[src/rtl/psu_pkg.sv]
// Shared types and defaults for the ADC serial reader: FSM state encoding and frame geometry.
package psu_pkg;

   typedef enum logic [1:0] {
      IDLE  = 2'd0,
      FRAME = 2'd1,
      DONE  = 2'd2,
      QUIET = 2'd3
   } adc_state_t;

   localparam int DEF_FRAME_BITS = 16;
   localparam int DEF_LEAD_ZEROS = 3;

   function automatic int cnt_width(input int n);
      return (n > 1) ? $clog2(n) : 1;
   endfunction

endpackage

[src/rtl/adc_sclk_gen.sv]
// Serial clock divider for the ADC frame: sclk low then high for CLK_DIV cycles per bit,
// with a strobe on the cycle that ends in a 0->1 sclk edge and one on the frame's last cycle.
module adc_sclk_gen
   import psu_pkg::*;
#(
   parameter int CLK_DIV    = 2,
   parameter int FRAME_BITS = DEF_FRAME_BITS,
   localparam int BW        = cnt_width(FRAME_BITS + 1)
) (
   input  logic          clk,
   input  logic          rst,
   input  logic          start,
   input  logic          run,
   output logic          sclk,
   output logic          rise,
   output logic          frame_end,
   output logic [BW-1:0] bit_idx
);

   localparam int DW = cnt_width(CLK_DIV);
   localparam logic [DW-1:0] DIV_LOAD = DW'(CLK_DIV - 1);
   localparam logic [BW-1:0] BIT_LAST = BW'(FRAME_BITS - 1);

   logic [DW-1:0] div_cnt;
   logic          half_end;

   assign half_end  = (div_cnt == '0);
   assign rise      = run & ~sclk & half_end;
   assign frame_end = run & sclk & half_end & (bit_idx == BIT_LAST);

   always_ff @(posedge clk or posedge rst) begin
      if (rst) begin
         sclk    <= 1'b1;
         div_cnt <= '0;
         bit_idx <= '0;
      end else if (start) begin
         sclk    <= 1'b0;
         div_cnt <= DIV_LOAD;
         bit_idx <= '0;
      end else if (run & ~frame_end) begin
         if (half_end) begin
            div_cnt <= DIV_LOAD;
            sclk    <= ~sclk;
            // a bit ends on the high->low transition
            if (sclk) bit_idx <= bit_idx + 1'b1;
         end else begin
            div_cnt <= div_cnt - 1'b1;
         end
      end else begin
         sclk    <= 1'b1;
         div_cnt <= '0;
         bit_idx <= '0;
      end
   end

endmodule

[src/rtl/adc_spi_reader.sv]
// SPI master for an ADC081S-style serial ADC, producing held samples plus a valid strobe.
// Define ADC_AVG_EN to output a running average of the last 4 good conversions.
//
//  state | meaning
//  IDLE  | cs_n high, waiting for en
//  FRAME | cs_n low, FRAME_BITS sclk periods clocked out, sdo shifted in
//  DONE  | one cycle: publish sample or flag frame_err
//  QUIET | cs_n held high for QUIET_CYC cycles before the next frame
module adc_spi_reader
   import psu_pkg::*;
#(
   parameter int ADC_WIDTH  = 8,
   parameter int CLK_DIV    = 2,
   parameter int FRAME_BITS = DEF_FRAME_BITS,
   parameter int LEAD_ZEROS = DEF_LEAD_ZEROS,
   parameter int QUIET_CYC  = 4
) (
   input  logic                 clk,
   input  logic                 rst,
   input  logic                 en,
   input  logic                 adc_sdo,
   output logic                 adc_cs_n,
   output logic                 adc_sclk,
   output logic [ADC_WIDTH-1:0] sample,
   output logic                 sample_valid,
   output logic                 frame_err,
   output logic                 busy
);

   localparam int BW = cnt_width(FRAME_BITS + 1);
   localparam int QW = cnt_width(QUIET_CYC);
   localparam logic [QW-1:0] QUIET_LOAD = QW'(QUIET_CYC - 1);
   localparam logic [BW-1:0] LEAD_END   = BW'(LEAD_ZEROS);
   localparam logic [BW-1:0] DATA_END   = BW'(LEAD_ZEROS + ADC_WIDTH);

   adc_state_t           state, state_nxt;
   logic [QW-1:0]        quiet_cnt;
   logic [ADC_WIDTH-1:0] shift;
   logic [ADC_WIDTH-1:0] sample_nxt;
   logic                 lead_err;
   logic                 start, run, rise, frame_end;
   logic [BW-1:0]        bit_idx;

   assign run   = (state == FRAME);
   assign start = (state_nxt == FRAME) && (state != FRAME);

   adc_sclk_gen #(
      .CLK_DIV    (CLK_DIV),
      .FRAME_BITS (FRAME_BITS)
   ) u_sclk_gen (
      .clk       (clk),
      .rst       (rst),
      .start     (start),
      .run       (run),
      .sclk      (adc_sclk),
      .rise      (rise),
      .frame_end (frame_end),
      .bit_idx   (bit_idx)
   );

   always_ff @(posedge clk or posedge rst) begin
      if (rst) state <= IDLE;
      else     state <= state_nxt;
   end

   always_comb begin
      state_nxt = state;
      case (state)
         IDLE:    if (en) state_nxt = FRAME;
         FRAME:   if (frame_end) state_nxt = DONE;
         DONE:    state_nxt = QUIET;
         QUIET:   if (quiet_cnt == '0) state_nxt = en ? FRAME : IDLE;
         default: state_nxt = IDLE;
      endcase
   end

`ifdef ADC_AVG_EN
   localparam int SW = ADC_WIDTH + 2;
   logic [ADC_WIDTH-1:0] hist0, hist1, hist2;
   logic [SW-1:0]        avg_sum;

   assign avg_sum    = SW'(shift) + SW'(hist0) + SW'(hist1) + SW'(hist2);
   assign sample_nxt = avg_sum[SW-1:2];

   always_ff @(posedge clk or posedge rst) begin
      if (rst) begin
         hist0 <= '0;
         hist1 <= '0;
         hist2 <= '0;
      end else if (frame_end && !lead_err) begin
         hist0 <= shift;
         hist1 <= hist0;
         hist2 <= hist1;
      end
   end
`else
   assign sample_nxt = shift;
`endif

   // Outputs are registered from the next state so they line up with state entry.
   always_ff @(posedge clk or posedge rst) begin
      if (rst) begin
         adc_cs_n     <= 1'b1;
         busy         <= 1'b0;
         sample_valid <= 1'b0;
         frame_err    <= 1'b0;
         sample       <= '0;
         shift        <= '0;
         lead_err     <= 1'b0;
         quiet_cnt    <= '0;
      end else begin
         adc_cs_n     <= (state_nxt != FRAME);
         busy         <= (state_nxt == FRAME) || (state_nxt == DONE);
         sample_valid <= 1'b0;
         frame_err    <= 1'b0;

         if (start) begin
            shift    <= '0;
            lead_err <= 1'b0;
         end else if (rise) begin
            if (bit_idx < LEAD_END)      lead_err <= lead_err | adc_sdo;
            else if (bit_idx < DATA_END) shift    <= ADC_WIDTH'({shift, adc_sdo});
         end

         if (frame_end) begin
            if (lead_err) begin
               frame_err <= 1'b1;
            end else begin
               sample_valid <= 1'b1;
               sample       <= sample_nxt;
            end
         end

         if (state == DONE)                          quiet_cnt <= QUIET_LOAD;
         else if (state == QUIET && quiet_cnt != '0) quiet_cnt <= quiet_cnt - 1'b1;
      end
   end

endmodule

[config.mk]
export PLATFORM = ihp-sg13g2
export DESIGN_NAME = adc_spi_reader
export DESIGN_NICKNAME = d
export VERILOG_FILES = /design/src/rtl/psu_pkg.sv /design/src/rtl/adc_sclk_gen.sv /design/src/rtl/adc_spi_reader.sv
export SDC_FILE = /design/constraint.sdc
export NUM_CORES = 1
export LEC_CHECK = 0
export ABC_AREA = 1
export BUFFER_PORTS_ARGS = -buffer_cell sg13g2_buf_2
export CORE_MARGIN = 22
export CORE_UTILIZATION = 30
export CTS_CLUSTER_DIAMETER = 30
export DETAILED_ROUTE_END_ITERATION = 10
export GPL_TIMING_DRIVEN = 0
export MAX_ROUTING_LAYER = Metal4
export SETUP_SLACK_MARGIN = 0.02
export SLEW_MARGIN = 10
export SYNTH_ARGS = -nofsm -noshare
export SYNTH_HDL_FRONTEND = slang
export SYNTH_HIERARCHICAL = 1
export SYNTH_SLANG_ARGS = --single-unit
export TNS_END_PERCENT = 10
[constraint.sdc]
create_clock -name clk -period 1.5 [get_ports clk]
set_input_delay 0 -clock clk [delete_from_list [all_inputs] [get_ports clk]]
set_output_delay 0 -clock clk [all_outputs]
set_load 0.1 [all_outputs]
After elaboration in Yosys (flattened, before gate mapping)
Index checks and enable logic that the tools add are counted.

Output and inout bits: 13. Bits in registers: 32. Logic and storage cells: 81. Input port bits: 4.

Muxes and demuxes: 28. Bitwise gates (word level): 11. Add/subtract/negate cells: 3. Eq/ne operators: 11. Reduce and logical (&&, ||, !) cells: 14. $lt $le $gt $ge: 2.

Operators by type and width (count): $mux 8 (4); $mux 5 (4); $mux 1 (14); $mux 2 (5); $reduce_bool 2->1 (5); $pmux 2 s4 (1); $and 1x1->1 (6); $eq 2x2->1 const B (3); $reduce_and 2->1 (3); $add 5x1->5 const B (1); $eq 5x4->1 const B (1); $lt 5x2->1 const B (1); $lt 5x4->1 const B (1); $eq 2x1->1 const B (2); $logic_not 2->1 (2); $ne 2x1->1 const B (2); $not 1->1 (4); $ne 3x2->1 const B (1); $ne 3x3->1 const B (1); $reduce_and 3->1 (1); $logic_and 1x1->1 (2); $ne 2x2->1 const B (1); $sub 2x1->2 const B (1); $logic_or 1x1->1 (1); 2 further kinds (2).

Logic depth before layout (Yosys ltp)
Gate-level depths: netlist of run 1.

Depth in word-level cells: 10. Mapped depth: 14. Depth with buffers taken out: 14.

Modules after synthesis
Netlist of run 1, hierarchy kept.

By module, submodules not included: adc_spi_reader (times used 1, cells each 105, seq. area each 1224.7 µm², area an instance 1955.9 µm²); adc_sclk_gen (times used 1, cells each 44, seq. area each 342.9 µm², area an instance 660.4 µm²).

Worst setup path before layout of run 1
OpenSTA, ideal clock, no wires.

Kind: flip-flop to flip-flop. Start: register state[0]. End: register u_sclk_gen.bit_idx[0]. Period minus slack after synthesis: 1329 ps. Required time: 1374 ps. Setup slack: 171 ps. Stages on the path, launching flop included: 15. Arrival: 1203 ps. Buffers on the path: 0. Path through: dfrbpq_1 > inv_4 > nor2_2 > inv_1 > nor2_1 > nand3_1 > inv_1 > inv_1 > nand2_2 > nand2_2 > nand3_1 > inv_4 > inv_1 > nand3_1 > nor2b_1.

Longest elaborated chain between the ends: 10.

Ends and longest elaborated chain: start: declaration (line adc_spi_reader.sv:36) `adc_state_t state, state_nxt;`; start signal: assignment (line adc_spi_reader.sv:63) `else state <= state_nxt;`; $eq 2x1->1 * (line adc_spi_reader.sv:44) `assign run = (state == FRAME);`; net run (line adc_spi_reader.sv:41) `logic start, run, rise, frame_end;`; $and 1x1->1 * (3 in series) (line adc_sclk_gen.sv:29) `assign frame_end = run & sclk & half_end & (bit_idx == BIT_LAST);`; net frame_end (line adc_spi_reader.sv:41); $mux 2 * (line adc_spi_reader.sv:70) `FRAME: if (frame_end) state_nxt = DONE;`; $pmux 2 s4 * (line adc_spi_reader.sv:68) `case (state)`; $eq 2x1->1 * (line adc_spi_reader.sv:45) `assign start = (state_nxt == FRAME) && (state != FRAME);`; $logic_and 1x1->1 * (line adc_spi_reader.sv:45); net start (line adc_spi_reader.sv:41); $ne 3x2->1 (no source line) / $ne 3x3->1 (equally long branches); $reduce_and 2->1 (no source line); end signal: assignment (line adc_sclk_gen.sv:45) `if (sclk) bit_idx <= bit_idx + 1'b1;`; end: declaration (line adc_sclk_gen.sv:17) `output logic [BW-1:0] bit_idx`.

The timed path passes the listed nets; every way through them passes the cells marked *. A chain may end at the register's enable or synchronous reset.

Worst setup path in the final report of run 1
Start: register state[0]. End: register u_sclk_gen.bit_idx[1].

Same word-level chain as after synthesis.

==> results of run 1 <==
==> state kept, by name, summed over array words and instances, names as in the netlist <==
signal / count
u_sclk_gen/bit_idx: 5
lead_err: 1
sample_valid: 1
sample_nxt: 8
u_sclk_gen/div_cnt: 1
adc_cs_n: 1
busy: 1
frame_err: 1
state: 2
quiet_cnt: 2
u_sclk_gen/sclk: 1
sample: 8
==> cells by family (layout without fill, tap and decap cells) <==
kind of cell,Yosys count,in the layout,synth area share (%)
xor gates and xnor gates,3,3,1.66
muxes,8,8,5.55
AOI/OAI and AO/OA,12,12,4.30
buffers and inverters,26,63,6.17
and+or+nand+nor,68,68,22.4
DFF,32,32,59.9
==> routing by layer <==
layer | part of all wire [%] | track usage (%) | up-vias
Metal1 | - | - | 573
Metal4 | 0.50 | 0 | 0
Metal3 | 44 | 4.98 | 6
Metal2 | 55 | 7.46 | 425
Metal5 | 0 | - | -
==> worst paths after layout <==
check | slack [ns] | depth (start not counted) | end | from
worst max-delay path | 0.18 | 15 | u_sclk_gen/bit_idx[1] | state[0]
worst min-delay path | 0.06 | 5 | adc_cs_n | en
worst max register to register | 0.18 | 15 | u_sclk_gen/bit_idx[1] | state[0]
worst min register to register | 0.29 | 2 | frame_err | lead_err
max in group asynchronous | 0.83 | 5 | sample[3] | rst
min in group asynchronous | 0.13 | 3 | state[0] | rst
==> area by class of cell <==
type | count | area [um^2]
plain buffers | 2 | 18.1
clock buffers | 9 | 131
fillers | 549 | 5440
inverters | 24 | 152
multi-input cells | 91 | 887
flip-flops and latches | 32 | 1570
repair buffers | 28 | 250
==> per-stage QoR <==
step / area [um^2] / setup TNS [ns] / setup slack (ns) / utilization [%]
CTS: 2970 / 0 / 0.0369 / 35.1
finish: 3010 / 0 / 0.179 / 35.6
detailed placement: 2800 / -0.854 / -0.132 / 33.1
global placement: 2760 / -0.374 / -0.0962 / 32.7
floorplan: 2620 / 0 / 0.171 / -
global route: 3010 / 0 / 0.0235 / 35.6
==> worst reg2reg max path, delay by kind of cell (launching register included) <==
family | cells | stage delay, ns
buffers and inverters | 7 | 0.42
DFF | 1 | 0.22
and+or+nand+nor | 8 | 0.56
==> power by group through the flow <==
stage	Sequential [W]	Combinational, W	Clock [W]
3_3_place_gp	0.00115	0.0000203	0
3_5_place_dp	0.00115	0.0000236	0
6_report	0.00113	0.0000244	0.000409
2_1_floorplan	0.00114	0.0000137	0
5_1_grt	0.00113	0.0000277	0.000463
4_1_cts	0.00113	0.0000252	0.000423
==> layout by cell type, fill, tap and decap left out <==
cell	netlist	routed
dfrbpq_1	32	31
nand2_1	24	24
buf_2	2	19
inv_1	21	18
nand3_1	13	13
nor2_1	10	10
buf_4	0	10
a21oi_1	9	9
buf_1	0	9
mux2_1	8	8
nand2_2	6	6
nor2b_1	6	6
inv_2	1	3
inv_4	2	3
nor2_2	3	3
o21ai_1	2	2
nor3_1	2	2
xnor2_1	2	2
a21o_1	1	1
nor2b_2	1	1
nand3b_1	1	1
dlygate4sd3_1	0	1
dfrbpq_2	0	1
nor3_2	1	1
xor2_1	1	1
nand2b_1	1	1
==> repair_timing <==
item	CTS	global route
hold buffers	1	0
endpoints found under the setup margin	13	13
setup buffers	2	4
endpoints found under the hold margin	2	0
pin swaps	2	2
gates resized for setup	1	5
==> results.toml, run 1 <==
[grt]
grt_usage_pct = 4.23
grt_max_degree = 9
grt_pass1_vias = 1079
grt_overflow = 0
antenna_found_initial = 0
grt_pass1_wl_um = 6240

[synthesis]
ys_ff_latch = 32
yosysSeqAreaShare_pct = 59.9
synth.top_cell.area_share_pct = 59.9
synth_common_cells = "dfrbpq_1, nand2_1, inv_1"
synth_top_area_cell = "dfrbpq_1"
synth_cells = 149
synth_area_mm2 = 0.00262
ys.flop_type = "dfrbpq_1"
synth_nets = 153
synth_most_common_cell = "dfrbpq_1"
syn_area_per_cell_um2 = 17.6
synth.area.top_cells = "dfrbpq_1, nand2_1, mux2_1, nand3_1, inv_1"
synthDistinctLibCells = 22
ys_warn_count = 4

[pwr]
p_int_w = 0.00136
p_leak_nw = 355
ir_worst_vdd_mv = 2.36
p_clk_share_pct = 26.1
finalPower_w = 0.00157
p_sw_share_pct = 13.4
power_frac_comb_pct = 1.6
p_per_area_mw_per_mm2 = 521
p_seq_share_pct = 72.4
netSwitchingPower_w = 0.000210

[floorplanning]
rows = 24
die_x_um = 137
ios = 17
core_area_mm2 = 0.00845
nWellTaps = 0
die_h_um = 137
dieArea_mm2 = 0.0189
start_util_pct = 31.0

[setup_path]
critPathCaptureType = "flop"
crit_path_top_delay_cell = "dfrbpq_2"
cp-start-kind = "flop"
cp_num_buf_inv = 7
required_ns = 1.60
crit_chain = "inv_4, nor2_2, inv_2, nor2_1, nand3_1, inv_1, inv_2, nand2_2, nand2_2, nand3_1, inv_4, inv_4, nand3_1, buf_4, nor2b_1"
crit_type = "flop to flop"
cp.arrival_ns = 1.42
cp_max_fo = 8
cp_top_family = "simple AND/OR/NAND/NOR gates"
slowest_delay_ns = 0.22

[detailed_routing]
drt_pass1_iterations = 3
wl_per_cell_um = 20.5
viasPerCell = 5.40
wl_metal2_um = 2110
route.metal4.wl_um = 19
drt_iter0_drc = 70
drcViolationCount = 0
wl_metal3_um = 1680
wirelength_um = 3810
vias = 1004
drtAntennaViolNets = 0

[final_layout]
layout-drive-gt1-share_pct = 25.3
antenna_cells = 0
final_cells = 186
syn2layout_area_growth_pct = 15.0
fin_nets = 192

[cts]
root_buffer = "buf_4"
tritoncts = "built"
cts_buffers = 9
clk_latency_ns = 0.22
htreeDepth = 3
cts_max_path_buffers = 2
cts_num_sinks = 32
cts.clk_slew.worst_paths_ns = 0.04

[sta]
max_freq_ghz = 0.757
drv_fanout = 0
hold_violations = 0
whs_ns = 0.0600
relSlewSlack_pct = 90.7
finalCriticalPeriod_ns = 1.32
period_share_pct = 88.0
tightestPinTransition_ns = 0.234
setup-violations-final = 0
drv_slew = 0
clock_skew_ns = 0.00371
rsz0062_at_grt = "false"

[placement]
io_buffers = 16
place.gp.congestion = 0.598
dpl.hpwl_um = 2760
dp.cells = 170

[outcome]
status = "finished clean"

[hold_path]
hold_class = "primary input to flop"

[flow_run]
cap_viol_max_count = 0
No activity file was read; power rests on OpenSTA's default activity.
==> run 2, diff against run 1 <==
--- a/config.mk
+++ b/config.mk
@@ -5,7 +5,7 @@
 export SDC_FILE = /design/constraint.sdc
 export NUM_CORES = 1
 export LEC_CHECK = 0
-export ABC_AREA = 1
+export ABC_AREA = 0
 export BUFFER_PORTS_ARGS = -buffer_cell sg13g2_buf_2
 export CORE_MARGIN = 22
 export CORE_UTILIZATION = 30
==> results.toml, run 2 <==
[outcome]
status = "finished clean"

[synthesis]
ys_warn_count = 4
ys_ff_latch = 32
synthDistinctLibCells = 25
synth_common_cells = "dfrbpq_1, o21ai_1, a21oi_1"
synth.area.top_cells = "dfrbpq_1, mux2_1, o21ai_1, a21oi_1, nand3_1"
syn_area_per_cell_um2 = 19.3
synth_top_area_cell = "dfrbpq_1"
synth_nets = 136
synth.top_cell.area_share_pct = 61.6
yosysSeqAreaShare_pct = 61.6
ys.flop_type = "dfrbpq_1"
synth_most_common_cell = "dfrbpq_1"
synth_area_mm2 = 0.00255
synth_cells = 132

[detailed_routing]
top_layer = "Metal4"
drcViolationCount = 0
wl_per_cell_um = 23.9
drt_pass1_iterations = 4
viasPerCell = 6.02
drt_iter0_drc = 47
wl_metal3_um = 1750
drtAntennaViolNets = 0
route.metal4.wl_um = 77
wl_metal2_um = 2220
wirelength_um = 4050
vias = 1017

[setup_path]
crit_type = "flop to flop"
cp.arrival_ns = 1.46
cp_max_fo = 8
r2r_cells = 7
required_ns = 1.60
reg2reg_from = "u_sclk_gen/bit_idx[1]"
critPathCaptureType = "flop"
r2r-end = "sample[5]"
ff2ff_setup_slack_ns = 0.14
slowest_delay_ns = 0.23
crit_path_top_delay_cell = "dfrbpq_1"
cp-start-kind = "flop"
crit_chain = "nand3_1, nor4_2, and2_2, nor2b_1, buf_1, buf_4, mux2_1"

[sta]
whs_ns = 0.137
finalCriticalPeriod_ns = 1.36
hold_violations = 0
clock_skew_ns = 0.00334
tns_ns = 0
tightestPinTransition_ns = 0.376
max_freq_ghz = 0.737
drv_fanout = 0
drv_slew = 0
setup-violations-final = 0
relSlewSlack_pct = 85.0
rsz0062_at_grt = "false"
period_share_pct = 90.5

[floorplanning]
ios = 17
rows = 24
core_area_mm2 = 0.00832
start_util_pct = 30.6
die_x_um = 136
nWellTaps = 0
die_h_um = 136
dieArea_mm2 = 0.0185

[grt]
grt_pass1_vias = 1052
grt_overflow = 0
grt_usage_pct = 4.70
antenna_found_initial = 0
grt_pass1_wl_um = 6460
grt_max_degree = 9

[cts]
root_buffer = "buf_4"
cts_max_path_buffers = 2
cts_num_sinks = 32
htreeDepth = 3
cts.clk_slew.worst_paths_ns = 0.04
clk_latency_ns = 0.22
tritoncts = "built"
cts_buffers = 9

[hold_path]
hold_class = "primary input to async pin"

[final_layout]
layout-drive-gt1-share_pct = 20.1
utilization_pct = 35.3
mostFrequentLayoutCells = "dfrbpq_1, buf_2, o21ai_1"
syn2layout_area_growth_pct = 15.5
antenna_cells = 0
final_area_mm2 = 0.00294
layout_commonest_cell = "dfrbpq_1"
fin_nets = 175

[pwr]
finalPower_w = 0.00267
p_per_area_mw_per_mm2 = 909
p_leak_nw = 348
ir_worst_vdd_mv = 7.06

[placement]
dpl.hpwl_um = 2910
place.gp.congestion = 0.553
placed_area_mm2 = 0.00274
io_buffers = 16

[flow_run]
cap_viol_max_count = 0
==> run 2: per-layer routing <==
layer	track usage (%)	vias up
Metal1	-	552
Metal2	9.35	452
Metal3	4.62	13
Metal4	0.184	0
Metal5	-	-
==> run 2: layout make-up <==
cell class                      count  area (um^2)
Fill cell                         542         5380
Sequential cell                    32         1570
Multi-Input combinational cell     84          878
Timing Repair Buffer               28          259
Clock buffer                        9          131
Inverter                           13         70.8
Buffer                              3         30.8
==> run 2: logic make-up after synthesis <==
kind of cell | share of synthesized area [%]
buffers and inverters | 3.99
AOI/OAI and AO/OA | 12.3
xor gates and xnor gates | 1.71
muxes | 5.70
and+or+nand+nor | 14.8
DFF | 61.6
==> run 2: timing repair <==
item	4_1_cts	5_1_grt
setup buffers	1	2
resized for setup	1	4
hold buffers	2	0
hold endpoints to repair	3	0
pin swaps	1	2
endpoints found under the setup margin	8	10
==> run 2: worst max path at each step <==
stage                          startpoint   endpoint  slack [ns]  cells past startpoint
global route        u_sclk_gen/bit_idx[1]  sample[1]        0.03                      7
detailed placement  u_sclk_gen/bit_idx[0]  sample[2]       -0.08                      7
global placement    u_sclk_gen/bit_idx[0]  sample[0]        0.02                      6
CTS                 u_sclk_gen/bit_idx[0]  sample[0]        0.05                      7
floorplan           u_sclk_gen/bit_idx[0]  sample[0]        0.23                      6
finish              u_sclk_gen/bit_idx[1]  sample[5]        0.14                      7
==> run 2: where the power goes <==
| group | total, W | internal (W) | switching, W |
|---|---|---|---|
| logic | 0.000697 | 0.000243 | 0.000454 |
| registers | 0.00157 | 0.00146 | 0.000104 |
| clock network | 0.000411 | 0.000219 | 0.000192 |
==> run 2: critical path, delay by kind of cell, from the launching register on <==
kind	cells	cell delay [ns]
buffers and inverters	2	0.23
AND/OR/NAND/NOR	4	0.61
flip-flops	1	0.23
multiplexers	1	0.17
==> run 2: metrics by stage <==
step	setup WS [ns]	instances
after floorplan	0.226	132
after global placement	0.0220	148
after detailed placement	-0.0818	155
after CTS	0.0471	167
after global routing	0.0260	169
final	0.143	169
